[config.mk]
export PLATFORM = asap7
export DESIGN_NAME = store_unit
export DESIGN_NICKNAME = d
export VERILOG_FILES = /design/src/rtl/store_unit_pkg.sv /design/src/rtl/store_lane_align.sv /design/src/rtl/store_unit.sv
export SDC_FILE = /design/constraint.sdc
export NUM_CORES = 1
export LEC_CHECK = 0
export BUFFER_PORTS_ARGS = -buffer_cell BUFx2_ASAP7_75t_R
export CORE_MARGIN = 2
export CORE_UTILIZATION = 50
export CORNER = TC
export CTS_BUF_LIST = BUFx4_ASAP7_75t_R
export DETAILED_ROUTE_END_ITERATION = 10
export GPL_TIMING_DRIVEN = 0
export PLACE_DENSITY_LB_ADDON = 0.12
export SLEW_MARGIN = 20
export SYNTH_ARGS = -nofsm -noshare
export SYNTH_HDL_FRONTEND = slang
export SYNTH_SLANG_ARGS = --single-unit
[constraint.sdc]
# times in ps, capacitances in fF
create_clock -name clk -period 390 [get_ports clk]
set_clock_uncertainty 20 [all_clocks]
set_input_delay 78 -clock clk [delete_from_list [all_inputs] [get_ports clk]]
set_output_delay 78 -clock clk [all_outputs]
set_load 1 [all_outputs]
[src/rtl/store_unit_pkg.sv]
// Shared definitions for the RV32I store path: funct3 encodings (also used by
// the load path), store FSM states and byte-lane size masks.
package store_unit_pkg;

    localparam logic [2:0] F3_SB = 3'b000;
    localparam logic [2:0] F3_SH = 3'b001;
    localparam logic [2:0] F3_SW = 3'b010;

    localparam logic [3:0] MASK_B = 4'b0001;
    localparam logic [3:0] MASK_H = 4'b0011;
    localparam logic [3:0] MASK_W = 4'b1111;

    typedef enum logic [1:0] {
        ST_IDLE,
        ST_BEAT0,
        ST_BEAT1,
        ST_FIN
    } state_e;

endpackage

[src/rtl/store_lane_align.sv]
// Combinational byte-lane alignment for a store: shifts the size mask and the
// sized data onto an 8-lane (two-word) window starting at the address offset.
module store_lane_align
    import store_unit_pkg::*;
(
    input  logic [2:0]  funct3,
    input  logic [1:0]  off,
    input  logic [31:0] data,
    output logic [7:0]  m8,
    output logic [63:0] d64,
    output logic        crossing,
    output logic        misaligned
);

    logic [3:0]  mask;
    logic [31:0] sized;

    always_comb begin
        // NOTE: every output of this block gets a default first so no latch is inferred.
        mask       = '0;
        sized      = '0;
        misaligned = 1'b0;
        case (funct3)
            F3_SB: begin
                mask  = MASK_B;
                sized = {24'b0, data[7:0]};
            end
            F3_SH: begin
                mask       = MASK_H;
                sized      = {16'b0, data[15:0]};
                misaligned = off[0];
            end
            F3_SW: begin
                mask       = MASK_W;
                sized      = data;
                misaligned = (off != 2'b00);
            end
            default: ;
        endcase
    end

    // Unused upper bits of the source are zeroed above, so disabled lanes stay 0.
    assign m8       = {4'b0, mask} << off;
    assign d64      = {32'b0, sized} << {off, 3'b000};
    assign crossing = |m8[7:4];

endmodule

[src/rtl/store_unit.sv]
// Store unit: aligns SB/SH/SW data to byte lanes and writes it through a
// req/ack memory port. STORE_MISALIGN_SPLIT_EN enables split word-crossing stores.
module store_unit
    import store_unit_pkg::*;
#(
    parameter int ADDR_W = 32
) (
    input  logic              clk,
    input  logic              rst,
    input  logic              st_valid,
    output logic              st_ready,
    input  logic [2:0]        st_funct3,
    input  logic [ADDR_W-1:0] st_addr,
    input  logic [31:0]       st_data,
    output logic              done,
    output logic              fault,
    output logic              mem_req,
    input  logic              mem_ack,
    output logic [ADDR_W-1:0] mem_addr,
    output logic [31:0]       mem_wdata,
    output logic [3:0]        mem_wstrb
);

    state_e            state_q, state_d;
    logic              fault_q, fault_d;
    logic              req_d;
    logic [ADDR_W-1:0] addr_d;
    logic [31:0]       wdata_d;
    logic [3:0]        wstrb_d;

    logic [7:0]        m8;
    logic [63:0]       d64;
    logic              crossing;
    logic              misaligned;
    logic              legal;
    logic              reject;

    store_lane_align u_align (
        .funct3     (st_funct3),
        .off        (st_addr[1:0]),
        .data       (st_data),
        .m8         (m8),
        .d64        (d64),
        .crossing   (crossing),
        .misaligned (misaligned)
    );

    assign legal = st_funct3 inside {F3_SB, F3_SH, F3_SW};

`ifdef STORE_MISALIGN_SPLIT_EN
    // Second-beat strobe/data are captured at accept so BEAT1 needs no realignment.
    logic        cross_q, cross_d;
    logic [3:0]  hi_strb_q, hi_strb_d;
    logic [31:0] hi_data_q, hi_data_d;
    logic        unused_align;
    assign unused_align = misaligned;
    assign reject       = !legal;
`else
    logic        unused_align;
    assign unused_align = ^{crossing, m8[7:4], d64[63:32]};
    assign reject       = !legal || misaligned;
`endif

    assign st_ready = (state_q == ST_IDLE);
    assign done     = (state_q == ST_FIN);
    assign fault    = done && fault_q;

    always_comb begin
        state_d = state_q;
        fault_d = fault_q;
        req_d   = mem_req;
        addr_d  = mem_addr;
        wdata_d = mem_wdata;
        wstrb_d = mem_wstrb;
`ifdef STORE_MISALIGN_SPLIT_EN
        cross_d   = cross_q;
        hi_strb_d = hi_strb_q;
        hi_data_d = hi_data_q;
`endif
        case (state_q)
            ST_IDLE: begin
                if (st_valid) begin
                    if (reject) begin
                        state_d = ST_FIN;
                        fault_d = 1'b1;
                    end else begin
                        state_d = ST_BEAT0;
                        fault_d = 1'b0;
                        req_d   = 1'b1;
                        addr_d  = {st_addr[ADDR_W-1:2], 2'b00};
                        wstrb_d = m8[3:0];
                        wdata_d = d64[31:0];
`ifdef STORE_MISALIGN_SPLIT_EN
                        cross_d   = crossing;
                        hi_strb_d = m8[7:4];
                        hi_data_d = d64[63:32];
`endif
                    end
                end
            end
            ST_BEAT0: begin
                if (mem_ack) begin
`ifdef STORE_MISALIGN_SPLIT_EN
                    if (cross_q) begin
                        state_d = ST_BEAT1;
                        addr_d  = mem_addr + ADDR_W'(4);
                        wstrb_d = hi_strb_q;
                        wdata_d = hi_data_q;
                    end else begin
                        state_d = ST_FIN;
                        req_d   = 1'b0;
                        addr_d  = '0;
                        wstrb_d = '0;
                        wdata_d = '0;
                    end
`else
                    state_d = ST_FIN;
                    req_d   = 1'b0;
                    addr_d  = '0;
                    wstrb_d = '0;
                    wdata_d = '0;
`endif
                end
            end
`ifdef STORE_MISALIGN_SPLIT_EN
            ST_BEAT1: begin
                if (mem_ack) begin
                    state_d = ST_FIN;
                    req_d   = 1'b0;
                    addr_d  = '0;
                    wstrb_d = '0;
                    wdata_d = '0;
                end
            end
`endif
            ST_FIN: begin
                state_d = ST_IDLE;
                fault_d = 1'b0;
            end
            default: state_d = ST_IDLE;
        endcase
    end

    // NOTE: sequential state uses non-blocking assignments so every register updates from pre-edge values.
    always_ff @(posedge clk or negedge rst) begin
        if (!rst) begin
            state_q   <= ST_IDLE;
            fault_q   <= 1'b0;
            mem_req   <= 1'b0;
            mem_addr  <= '0;
            mem_wdata <= '0;
            mem_wstrb <= '0;
`ifdef STORE_MISALIGN_SPLIT_EN
            cross_q   <= 1'b0;
            hi_strb_q <= '0;
            hi_data_q <= '0;
`endif
        end else begin
            state_q   <= state_d;
            fault_q   <= fault_d;
            mem_req   <= req_d;
            mem_addr  <= addr_d;
            mem_wdata <= wdata_d;
            mem_wstrb <= wstrb_d;
`ifdef STORE_MISALIGN_SPLIT_EN
            cross_q   <= cross_d;
            hi_strb_q <= hi_strb_d;
            hi_data_q <= hi_data_d;
`endif
        end
    end

endmodule

After elaboration in Yosys (flattened, before gate mapping) --
Cells that the tools add are included. Widths: inputs -> output; s select.
Operators by class: reduce and logical (&&, ||, !) cells 12, shifts and indexed selects 2, muxes and demuxes 25, equality and inequality tests 7
Operators by type and width (number):
- $mux 32 | 5
- $pmux 32 s2 | 2
- $pmux 32 s3 | 1
- $shl 32x5->32 | 1
- $mux 4 | 3
- $pmux 4 s3 | 1
- $pmux 4 s2 | 1
- $mux 2 | 3
- $ne 2x2->1 const B | 3
- $pmux 1 s2 | 3
- $reduce_bool 2->1 | 3
- $mux 1 | 5
- $pmux 2 s2 | 1
- $reduce_and 2->1 | 2
- $reduce_and 4->1 | 1
- $shl 4x2->4 | 1
- $eq 3x1->1 const B | 1
- $eq 3x2->1 const B | 1
- $logic_not 3->1 | 1
- $reduce_bool 3->1 | 1
- $eq 2x1->1 const B | 1
- $eq 2x2->1 const B | 1
- $logic_not 2->1 | 1
- $logic_and 1x1->1 | 1
- 2 further kinds | 2
Word-level totals: input bits 71, flip-flop bits (word level) 72, word-level logic and storage cells 52, output and inout bits 72

Depth between registers and ports, before layout --
Gate-level depths: netlist of run 1.
depth after elaboration 7, gate-level depth with buffers 7

Cells and area by module --
From an unflattened synthesis of run 1, not the netlist that was laid out.
Unflattened totals: cells, all modules 538, area total of the unflattened synthesis 77.945 µm²
Modules (own cells, without submodules):
- store_unit | instances 1, cells each 330, sequential area each 26.536 µm², area an instance 55.768 µm²
- store_lane_align | instances 1, cells each 208, sequential area each 0.000 µm², area an instance 22.176 µm²

Least setup slack after synthesis of run 1 --
Ideal clock, no wire load.
path kind input-to-reg, from input port st_funct3[0], to register mem_wdata[7], arrival 272.4 ps, required time 351.2 ps, buffers on the path 2, stages on the path 6, path slack 78.8 ps, path through BUFx6f OR4x2 NAND3x2 BUFx6f AND5x1 AO21x2
Between the ends: cells in the longest elaborated chain, start to end 6, elaborated cells on any way between the ends 14, those cells by class eq/ne: 3; shift: 1; mux: 5; reduce/logical: 5
Ends and longest elaborated chain:
- start, declared | RTL line store_unit.sv:12 | input logic [2:0] st_funct3,
- $eq 3x2->1, or another cell as far along | RTL line store_lane_align.sv:23, store_unit.sv:48
- $pmux 32 s3 or $reduce_bool 3->1 (tied branches) | RTL line store_lane_align.sv:23, store_unit.sv:48
- $shl 32x5->32 or $logic_not 1->1 (tied branches) | RTL line store_lane_align.sv:44, store_unit.sv:61
- $mux 32 or $logic_or 1x1->1 (tied branches) | RTL line store_unit.sv:83, store_unit.sv:61
- $mux 32 or $ne 2x2->1 (tied branches)
- $pmux 32 s2 or $reduce_and 4->1 (tied branches)
- end signal, assigned | RTL line store_unit.sv:163 | mem_wdata <= wdata_d;
- end, declared | RTL line store_unit.sv:20 | output logic [31:0] mem_wdata,
Parallel ways exist; a longest one is shown, timed or not. The select of a mux whose other input is x is not followed. A chain may end at the register's enable or synchronous reset.

Final worst setup path of run 1 --
from register state_q[1], to output port fault
Between the ends: cells in the longest elaborated chain, start to end 2
Ends and longest elaborated chain:
- start, declared | RTL line store_unit.sv:24 | state_e state_q, state_d;
- start signal, assigned | RTL line store_unit.sv:159 | state_q <= state_d;
- $eq 2x2->1 | RTL line store_unit.sv:65 | assign done = (state_q == ST_FIN);
- $logic_and 1x1->1 | RTL line store_unit.sv:66 | assign fault = done && fault_q;
- end, declared | RTL line store_unit.sv:16 | output logic fault,
No other way between the ends.

==> summary.md, run 1 <==
| Metric | Value |
|---|---|
| Routed length per instance | `approximately 2.2 um` |
| Syn Area/Cell | `0.151 um^2` |
| Fin crit share | `92.4%` |
| Post-Synthesis Cells | `367` |
| Critical Path RT | `292 ps` |
| Worst hold slack | `between 10 and 15 ps` |
| First-pass GRT wire length | `2220 um` |
| NetSw | `between 0.3 and 0.4 mW` |
| Clock network fraction of design power | `15.8%` |
| Routed WL | `between 1000 and 1500 um` |
| Leak Pwr | `between 50 and 60 nW` |
| Grt ovf | `0` |
| Fin. Hold Viols | `0` |
| Io pins | `~140` |
| P per Cell Area | `11200 nW/um^2` |
| GPL Wtd Cong | `between 0.5 and 0.6` |
| Synth unique cells | `32` |
| Logic pwr share | `about half` |
| Setup repair after global routing missed its margin | `false` |
| Root Buffer | `BUFx4` |
| Adder-cell share of the synthesized area | `0%` |
| Setup crit end | `fault` |
| Starting Density | `approximately half` |
| Worst-Skew Late Latency | `62 ps` |
| Fraction of layout cells with a size suffix above 1 | `47.2%` |
| Post-DP HPWL | `1170 um` |
| Rel. slew slack | `between 30% and 40%` |
| PortBufs | `between 100 and 150` |
| Worst hold path type | `in -> reg` |
| Area added between synthesis and finish | `30.3%` |
| R2r startpoint | `state_q[0]` |
| Synth warnings | `1` |
| Mapped Area | `55.4 um^2` |
| Height of the die | `~15 um` |
| Compound-gate portion of the synthesized area | `29.3%` |
| Hold Buf Count CTS | `0` |
| Pwr Total | `0.807 mW` |
| Vias in the first global route | `approximately 4200` |
| Seq cells post-synth | `70` |
| Count of antenna-violating nets left after detailed routing | `0` |
| Clk sinks | `70` |
| Sequential group share of total power | `about a third` |
| Post-synthesis xor/xnor area fraction | `less than 1%` |
| 1st-pass router iterations | `4` |
| Nets | `657` |
| Worst-path clk slew | `around 24 ps` |
| CP Class | `reg -> out` |
| Status | `finished clean` |
| Via density | `6.67` |
| Die area | `211 um^2` |
| Switching share of power | `37.7%` |
| Vias | `4447` |
| Post-CTS Repair Setup Buffers | `0` |
| FF-to-FF End | `mem_wstrb[0]` |
| Slew @ Worst Pin | `220 ps` |
| Max Slew Vio Count | `0` |
| CTS Buffer Depth | `2` |
| Antenna fix cells | `0` |
| Tmin final | `360 ps` |
| FP Rows | `38` |
| Int Pwr | `0.503 mW` |
| Largest net degree at the start of global routing | `71` |
| Post_cts resized | `0` |
| TritonCTS Buffers | `9` |
| R2r setup slk | `about 85 ps` |
| H-tree depth | `3` |
| Seq/Total Area, Yosys | `47.9%` |
| Worst Setup SP | `state_q[1]` |
| GR Util All Layers | `~8.3%` |
| Die width | `14.5 um` |
| F_max | `2780 MHz` |
| Fin Setup TNS | `0 ps` |
| Crit path DAT | `approximately 260 ps` |
| Setup violations, final | `0` |
| CP Max Fanout | `10` |
| R2r worst-path depth | `5` |
| Crit end category | `output port` |
| VDD IR max | `4.85 mV` |
| Core ar. | `107 um^2` |
| 1st-iter DRT viols | `88` |
| Simple-Gate Fraction of Synth Area | `a little over a tenth` |
| # DRC | `0` |
| Startpoint Class | `register` |
| Largest family of logic cells by synthesized area | `compound AO/OA/AOI/OAI gates` |
| TritonCTS clock tree | `done` |
| Max_cap viols | `0` |
## layout by cell type (no fill, tap or decap), types with 2 or more instances in the layout
cell / synthesis / final
TIELOx1: 1 / 2
AO22x1: 16 / 16
OA211x2: 2 / 2
NAND3x2: 2 / 2
INVx2: 0 / 3
AO22x2: 22 / 22
AOI21x1: 2 / 2
BUFx2: 23 / 160
DFFASRHQNx1: 70 / 70
BUFx12f: 4 / 4
OR2x2: 7 / 7
AO31x2: 8 / 8
AND4x1: 2 / 2
AOI211x1: 2 / 2
AND2x2: 23 / 23
INVx3: 0 / 2
AND5x1: 10 / 10
TIEHIx1: 1 / 70
AO21x1: 35 / 35
OR3x1: 3 / 3
AO32x1: 12 / 12
BUFx6f: 2 / 2
AND3x1: 9 / 9
BUFx4: 0 / 9
INVx1: 76 / 76
OA21x2: 19 / 19
AO222x2: 8 / 8
BUFx3: 1 / 2
## power by group through the flow
stage,registers (mW),clock network [mW],logic [mW]
global placement,0.275,0,0.408
global route,0.273,0.136,0.431
floorplan,0.273,0,0.288
detailed placement,0.276,0,0.412
CTS,0.271,0.129,0.414
finish,0.270,0.127,0.410
## area by class of cell
cell class	instances	area [um^2]
inverters	76	3.32
fillers	621	34.8
multi-input cells	189	22.3
tie cells	72	3.15
clock inverters	7	0.510
repair buffers	138	10.1
clock buffers	9	0.919
well taps	76	2.22
plain buffers	30	3.11
flip-flops and latches	70	26.5
## worst max-delay path: stages, from the launching register on
cell and delay, ps:
DFFASRHQNx1 57, BUFx2 37, BUFx2 43, OR3x1 35, INVx1 9, BUFx2 18
## cell usage after synthesis (all sizes together)
cell type	n	area (um^2)
OR3	3	0.262
AND4	2	0.204
AOI21	2	0.233
TIELO	1	0.0437
AND3	9	0.787
OR2	7	0.612
INV	76	3.32
AND5	10	1.17
AO22	38	5.31
OR4	1	0.117
OA21	19	1.94
XOR2	1	0.160
AOI211	2	0.350
BUF	30	3.11
TIEHI	1	0.0437
OAI21	1	0.117
AO222	8	1.40
OA211	2	0.233
NAND3	2	0.583
AND2	23	2.01
AO31	8	1.87
AO32	12	1.40
NOR2	1	0.0875
NAND2	1	0.0875
AO211	1	0.233
DFFASRHQN	70	26.5
AO21	36	3.16
## cells by family (layout without fill, tap and decap cells)
group	Yosys count	after routing
buffers and inverters	106	260
AOI/OAI and AO/OA	129	129
xor gates and xnor gates	1	1
and+or+nand+nor	59	59
DFF	70	70
other	2	72
## metrics by stage
step                      std cells  setup WS, ps  utilization (%)  instance area [um^2]
final                           667          29.7             67.5                  72.2
after global routing            667          16.8             67.5                  72.2
after CTS                       667          27.0             67.5                  72.2
after detailed placement        651          55.9             66.1                  70.7
after global placement          651          57.3             66.1                  70.7
after floorplan                 437          78.8                -                  58.4
## worst min path at each step
stage | from | to | slack (ps) | cells past startpoint
after CTS | st_addr[6] | mem_addr[6] | 12 | 2
after detailed placement | mem_addr[19] | mem_addr[19] | 48 | 2
after global routing | st_addr[8] | mem_addr[8] | 9 | 2
final | st_addr[6] | mem_addr[6] | 13 | 2
after floorplan | rst | fault_q | 37 | 0
after global placement | mem_addr[26] | mem_addr[26] | 47 | 2
## registers in the layout, summed over array words and instances (netlist names)
signal,flops
mem_addr,30
mem_wdata,32
mem_wstrb,4
fault_q,1
mem_req,1
state_q,2
## layer usage
metal / vias to the layer above / wire length, um / track usage (%)
M1: 1638 / - / -
M2: 2357 / 506 / 16.9
M3: 335 / 662 / 15.7
M4: 113 / 185 / 4.15
M5: 4 / 114 / 4.03
M6: 0 / 0 / 0
M7: - / 0 / 0
No activity file was read; power rests on OpenSTA's default activity.
==> run 2, diff against run 1 <==
--- a/config.mk
+++ b/config.mk
@@ -12,6 +12,7 @@
 export CTS_BUF_LIST = BUFx4_ASAP7_75t_R
 export DETAILED_ROUTE_END_ITERATION = 10
 export GPL_TIMING_DRIVEN = 0
+export HOLD_SLACK_MARGIN = 15.0
 export PLACE_DENSITY_LB_ADDON = 0.12
 export SLEW_MARGIN = 20
 export SYNTH_ARGS = -nofsm -noshare
==> run 2 against run 1 <==
Against the previous run:
- die area did not move
- critical path depth did not move
- largest power group unchanged
- clock power barely moved
- first-iteration DRC count fell by 22%
- worst hold slack improved by 4.7 ps
- global-route usage rose by 0.18 points
- largest cell class unchanged
- sequential power barely moved
- via count rose by 2.8%
- combinational power rose by 1%
- register-to-register slack barely moved
==> summary.md, run 2 (synthesis results as in run 1) <==
| Metric | Value |
|---|---|
| CP Max Fanout | `10 (unchanged)` |
| GR Util All Layers | `8.44% (+0.18 points)` |
| Clk sinks | `70 (unchanged)` |
| Root Buffer | `BUFx4` |
| Nets | `687 (+4.6%)` |
| Via density | `6.56 (-1.6%)` |
| CP Class | `reg -> out` |
| Sequential cell area | `26.5 um^2 (unchanged)` |
| 1st-pass router iterations | `4 (unchanged)` |
| DRT M2 WL | `527 um (+4.2%)` |
| Worst hold slack | `17.5 ps (+4.65 ps)` |
| 1st-iter DRT viols | `69 (-22%)` |
| # DRC | `0 (unchanged)` |
| Count of antenna-violating nets left after detailed routing | `0 (unchanged)` |
| Tmin final | `360 ps (+0.0790 ps)` |
| Delay of the slowest critical-path stage | `57 ps (about the same)` |
| Post-CTS Repair Setup Buffers | `0 (unchanged)` |
| Startpoint Class | `register` |
| GRT M4 Usage | `4.00% (-0.15 points)` |
| P per Cell Area | `10900 nW/um^2 (-2.2%)` |
| Biggest regs | `mem_wdata (32), mem_addr (30), mem_wstrb (4)` |
| Worst hold path type | `in -> async` |
| Fill count | `610 (-1.8%)` |
| Commonest non-fill, non-tap cells in the layout | `BUFx2, INVx1, DFFASRHQNx1, TIEHIx1, AO21x1` |
| Inst Count DP | `651 (unchanged)` |
| Max Slew Vio Count | `0 (unchanged)` |
| Grt ovf | `0 (unchanged)` |
| Final non-filler cell area | `74.3 um^2 (+3.0%)` |
| Utilization after layout | `69.5% (+2.0 points)` |
| Final non-filler cell total | `697 (+4.5%)` |
| PortBufs | `138 (unchanged)` |
| Most common cell after layout, fill and taps aside | `BUFx2` |
| Area of the multi-input gates | `22.3 um^2 (unchanged)` |
| Pwr Total | `0.814 mW (+0.76%)` |
| Fin Setup TNS | `0 ps (unchanged)` |
| CP cell instances | `BUFx2, BUFx2, OR3x1, INVx1, BUFx2` |
| Starting Density | `51.8% (unchanged)` |
| Setup violations, final | `0 (unchanged)` |
| Fin crit share | `92.4% (about the same)` |
| Slowest CP cell | `DFFASRHQNx1` |
| Largest register FFs | `32 (unchanged)` |
| FP Rows | `38 (unchanged)` |
| Wire length on M4 | `175 um (-5.4%)` |
| Pre-CTS setup slack | `55.9 ps (unchanged)` |
| H-tree depth | `3 (unchanged)` |
| Worst-Skew Late Latency | `62 ps (about the same)` |
| Post_cts resized | `0 (unchanged)` |
| CTS Buffer Depth | `2 (unchanged)` |
| Vias in the first global route | `4338 (+3.4%)` |
| Leak Pwr | `54.3 nW (+3.9%)` |
| Max_cap viols | `0 (unchanged)` |
| Io pins | `143 (unchanged)` |
| GPL Wtd Cong | `0.580 (unchanged)` |
| Die area | `211 um^2 (unchanged)` |
| TritonCTS clock tree | `done` |
| Crit end category | `output port` |
| Fin. Hold Viols | `0 (unchanged)` |
| Largest net degree at the start of global routing | `71 (unchanged)` |
| Routed length per instance | `2.16 um (-2.0%)` |
| Core ar. | `107 um^2 (unchanged)` |
| Height of the die | `14.5 um (unchanged)` |
| Status | `finished clean` |
| Grt M2 use | `17.3% (+0.37 points)` |
| Vias | `4571 (+2.8%)` |
| Fraction of layout cells with a size suffix above 1 | `49.8% (+2.6 points)` |
| Area added between synthesis and finish | `34.3%` |
| Most flops, register | `mem_wdata` |
| Worst-path clk slew | `24 ps (about the same)` |
| M3 routed WL | `683 um (+3.2%)` |
| Post-DP HPWL | `1170 um (unchanged)` |
| Routed WL | `1510 um (+2.5%)` |
| Most Crowded Layer GR | `M2` |
| First-pass GRT wire length | `2270 um (+2.3%)` |
| Critical Path RT | `292 ps (about the same)` |
| Rel. slew slack | `27.6% (-3.6 points)` |
| TritonCTS Buffers | `9 (unchanged)` |
| Final worst setup slack | `29.7 ps (-0.0790 ps)` |
| Grt M3 use | `16.2% (+0.48 points)` |
| Dpl cell area | `70.7 um^2 (unchanged)` |
| Crit path DAT | `262 ps (about the same)` |
| Antenna fix cells | `0 (unchanged)` |
| Setup repair after global routing missed its margin | `false` |
| VDD IR max | `4.92 mV (+1.4%)` |
| F_max | `2780 MHz (about the same)` |
| Slew @ Worst Pin | `232 ps (+11.7 ps)` |
| Die width | `14.5 um (unchanged)` |
| Hold Buf Count CTS | `29 (+29)` |
| Worst path most repeated cell | `BUFx2` |
[run 2: path summary, 6_finish.rpt]
kind / depth (start not counted) / end / slack, ps / from
worst max-delay path: 5 / fault / 30 / state_q[1]
worst min-delay path: 1 / mem_addr[8] / 17 / rst
worst max register to register: 5 / mem_wstrb[0] / 85 / state_q[0]
worst min register to register: 2 / mem_addr[23] / 47 / mem_addr[23]
max in group asynchronous: 1 / state_q[1] / 268 / rst
min in group clk: 2 / state_q[0] / 20 / st_valid
[run 2: report_power, final]
| part | internal (mW) | leakage [nW] | switching (mW) | total [mW] |
|---|---|---|---|---|
| combinational | 0.207 | 42.1 | 0.209 | 0.416 |
| sequential | 0.252 | 10.5 | 0.0187 | 0.270 |
| clock | 0.0483 | 1.61 | 0.0790 | 0.127 |
[run 2: cell type report]
cell class,instances,share of cell area [%]
sequential,70,35.7
multi-input combinational,189,30.0
timing repair buffer,168,16.5
inverter,76,4.47
tie,72,4.24
buffer,30,4.18
tap,76,2.98
clock buffer,9,1.24
clock inverter,7,0.686
[run 2: worst max-delay path, delay by kind of cell, from the launching register on]
kind | cells | cell delay (ps)
buffers and inverters | 4 | 107
flip-flops | 1 | 57
AND/OR/NAND/NOR | 1 | 35
[run 2: metal layers]
metal / vias up / share of wire, %
M7: - / 0
M1: 1698 / -
M6: 0 / 0
M5: 4 / 7.8
M3: 337 / 45
M4: 112 / 12
M2: 2420 / 35
==> run 3, diff against run 2 <==
--- a/config.mk
+++ b/config.mk
@@ -6,6 +6,7 @@
 export NUM_CORES = 1
 export LEC_CHECK = 0
 export BUFFER_PORTS_ARGS = -buffer_cell BUFx2_ASAP7_75t_R
+export CORE_ASPECT_RATIO = 2
 export CORE_MARGIN = 2
 export CORE_UTILIZATION = 50
 export CORNER = TC
@@ -14,6 +15,7 @@
 export GPL_TIMING_DRIVEN = 0
 export HOLD_SLACK_MARGIN = 15.0
 export PLACE_DENSITY_LB_ADDON = 0.12
+export SETUP_SLACK_MARGIN = 30.0
 export SLEW_MARGIN = 20
 export SYNTH_ARGS = -nofsm -noshare
 export SYNTH_HDL_FRONTEND = slang
==> run 3 against run 2 <==
Against the previous run:
- utilization is 0.82 points higher
- via count decreased by 0.57%
- combinational power about the same
- sequential share of layout area is 0.46 points lower
- sequential power hardly changed
- first-iteration DRC count increased by 94%
- wire length increased by 4.1%
- clock-buffer cell count rose by 2
- clock power hardly changed
- fmax is 3.2% higher
- register-to-register slack is essentially flat
- critical path type unchanged
- critical endpoint unchanged
==> summary.md, run 3 (synthesis results as in run 1) <==
| Metric | Value |
|---|---|
| Status | `finished clean` |
| VDD IR max | `2.45 mV (-50%)` |
| Critical Path RT | `292 ps (about the same)` |
| Commonest non-fill, non-tap cells in the layout | `BUFx2, INVx1, DFFASRHQNx1, TIEHIx1, AO21x1` |
| Worst-Skew Late Latency | `62 ps (about the same)` |
| R2r setup slk | `86 ps (about the same)` |
| Most common cell after layout, fill and taps aside | `BUFx2` |
| Area added between synthesis and finish | `36.0%` |
| CP Class | `reg -> out` |
| Setup repair after global routing missed its margin | `false` |
| Nets | `687 (unchanged)` |
| Setup violations, final | `0 (unchanged)` |
| Delay-heaviest family, CP | `buffers and inverters` |
| Count of antenna-violating nets left after detailed routing | `0 (unchanged)` |
| # DRC | `0 (unchanged)` |
| Via density | `6.24 (-4.8%)` |
| Worst hold slack | `15.7 ps (-1.80 ps)` |
| Startpoint Class | `register` |
| H-tree depth | `3 (unchanged)` |
| Io pins | `143 (unchanged)` |
| Utilization after layout | `70.3% (+0.82 points)` |
| Final non-filler cell total | `728 (+4.4%)` |
| CTS Buffer Depth | `2 (unchanged)` |
| Largest register FFs | `32 (unchanged)` |
| Worst Setup SP | `state_q[1]` |
| Routed length per instance | `2.15 um (-0.38%)` |
| Rel. slew slack | `20.5% (-7.1 points)` |
| Fill count | `609 (-0.16%)` |
| Final non-filler cell area | `75.3 um^2 (+1.3%)` |
| Core ar. | `107 um^2 (+0.14%)` |
| Root Buffer | `BUFx4` |
| PortBufs | `138 (unchanged)` |
| Die width | `11.4 um (-21%)` |
| CP Max Fanout | `10 (unchanged)` |
| TritonCTS clock tree | `done` |
| Tmin final | `349 ps (-11.1 ps)` |
| Crit path buffers/inverters | `4 (unchanged)` |
| WP depth | `5 (unchanged)` |
| GR Util All Layers | `8.55% (+0.11 points)` |
| Dpl cell area | `71.7 um^2 (+1.3%)` |
| Most flops, register | `mem_wdata` |
| R2r startpoint | `state_q[0]` |
| TritonCTS Buffers | `9 (unchanged)` |
| R2r worst-path depth | `5 (unchanged)` |
| Worst path most repeated cell | `BUFx2` |
| Post-DP HPWL | `1270 um (+8.5%)` |
| Biggest regs | `mem_wdata (32), mem_addr (30), mem_wstrb (4)` |
| Starting Density | `51.7% (-0.071 points)` |
| Crit end category | `output port` |
| CP cell instances | `BUFx2, BUFx4f, OR3x1, INVx1, BUFx2` |
| FF-to-FF End | `mem_wstrb[0]` |
| FP Rows | `54 (+42%)` |
| GPL Wtd Cong | `0.587 (+1.3%)` |
| Fin crit share | `89.5% (-2.9 points)` |
| P per Cell Area | `10900 nW/um^2 (-0.74%)` |
| Antenna fix cells | `0 (unchanged)` |
| Slowest CP cell | `DFFASRHQNx1` |
| Die area | `216 um^2 (+2.4%)` |
| Fin. Hold Viols | `0 (unchanged)` |
| Largest net degree at the start of global routing | `71 (unchanged)` |
| Crit path DAT | `251 ps (-11 ps)` |
| Height of the die | `18.9 um (+30%)` |
| Setup crit end | `fault` |
| Inst Count DP | `683 (+4.9%)` |
| Slew @ Worst Pin | `254 ps (+22.7 ps)` |
| Worst-path clk slew | `23 ps (about the same)` |
| Grt ovf | `0 (unchanged)` |
| 1st-pass router iterations | `3 (-1)` |
| F_max | `2860 MHz (+3.2%)` |
| 1st-iter DRT viols | `134 (+94%)` |
| DRT M2 WL | `476 um (-9.7%)` |
| Delay of the slowest critical-path stage | `57 ps (about the same)` |
| M3 routed WL | `827 um (+21%)` |
| Fin Setup TNS | `0 ps (unchanged)` |
| Max Slew Vio Count | `0 (unchanged)` |
| Worst hold path type | `in -> async` |
| Max_cap viols | `0 (unchanged)` |
| Wire length on M4 | `155 um (-11%)` |
| Fraction of layout cells with a size suffix above 1 | `49.7% (-0.081 points)` |
| Vias in the first global route | `4443 (+2.4%)` |
| Leak Pwr | `54.4 nW (+0.21%)` |
| Clk sinks | `70 (unchanged)` |
| First-pass GRT wire length | `2380 um (+4.8%)` |
| Vias | `4545 (-0.57%)` |
| Routed WL | `1570 um (+4.1%)` |
## run 3: cell count changes in the layout (fill, tap and decap cells not counted), sizes merged
cell,before,now
BUF,207,209
INV,83,80
## run 3: power breakdown
part | internal, mW | switching, mW | total, mW
Sequential | 0.252 | 0.0192 | 0.271
Clock | 0.0545 | 0.0740 | 0.129
Combinational | 0.208 | 0.210 | 0.419
Total | 0.514 | 0.304 | 0.818
## run 3: through the flow
| stage | total power [mW] | worst slack [ps] |
|---|---|---|
| 6_report | 0.818 | 40.8 |
| 4_1_cts | 0.823 | 36.3 |
| 5_1_grt | 0.851 | 31.5 |
| 2_1_floorplan | 0.562 | 78.8 |
| 3_3_place_gp | 0.683 | 53.7 |
| 3_5_place_dp | 0.690 | 53.4 |
## run 3: how the worst min path moves through the flow
stage                     slack [ps]  depth (start not counted)      endpoint
final                             16                          1  mem_addr[26]
after detailed placement          47                          2  mem_addr[10]
after global placement            47                          2  mem_addr[15]
after floorplan                   37                          0       fault_q
after global routing              16                          2    state_q[0]
after CTS                         16                          2  mem_addr[14]
## run 3: what timing repair did
item,4_1_cts,5_1_grt
setup buffers,0,0
setup endpoints to repair,1,1
endpoints found under the hold margin,29,1
gates resized for setup,1,1
hold buffers,29,1
## run 3: per-layer routing
layer / track usage [%] / part of all wire [%] / up-vias
M1: - / - / 1697
M2: 14.4 / 30 / 2459
M3: 19.2 / 53 / 297
M4: 3.93 / 9.9 / 90
M5: 4.01 / 6.8 / 2
M6: 0 / 0 / 0
M7: 0 / 0 / -
## run 3: final cells by class
cell class	count	area (um^2)	share of cell area, %
sequential	70	26.5	35.2
multi-input combinational	189	22.3	29.6
timing repair buffer	168	12.3	16.3
inverter	76	3.32	4.41
buffer	30	3.15	4.18
tap	108	3.15	4.18
tie	72	3.15	4.18
clock buffer	11	1.12	1.49
clock inverter	4	0.306	0.407
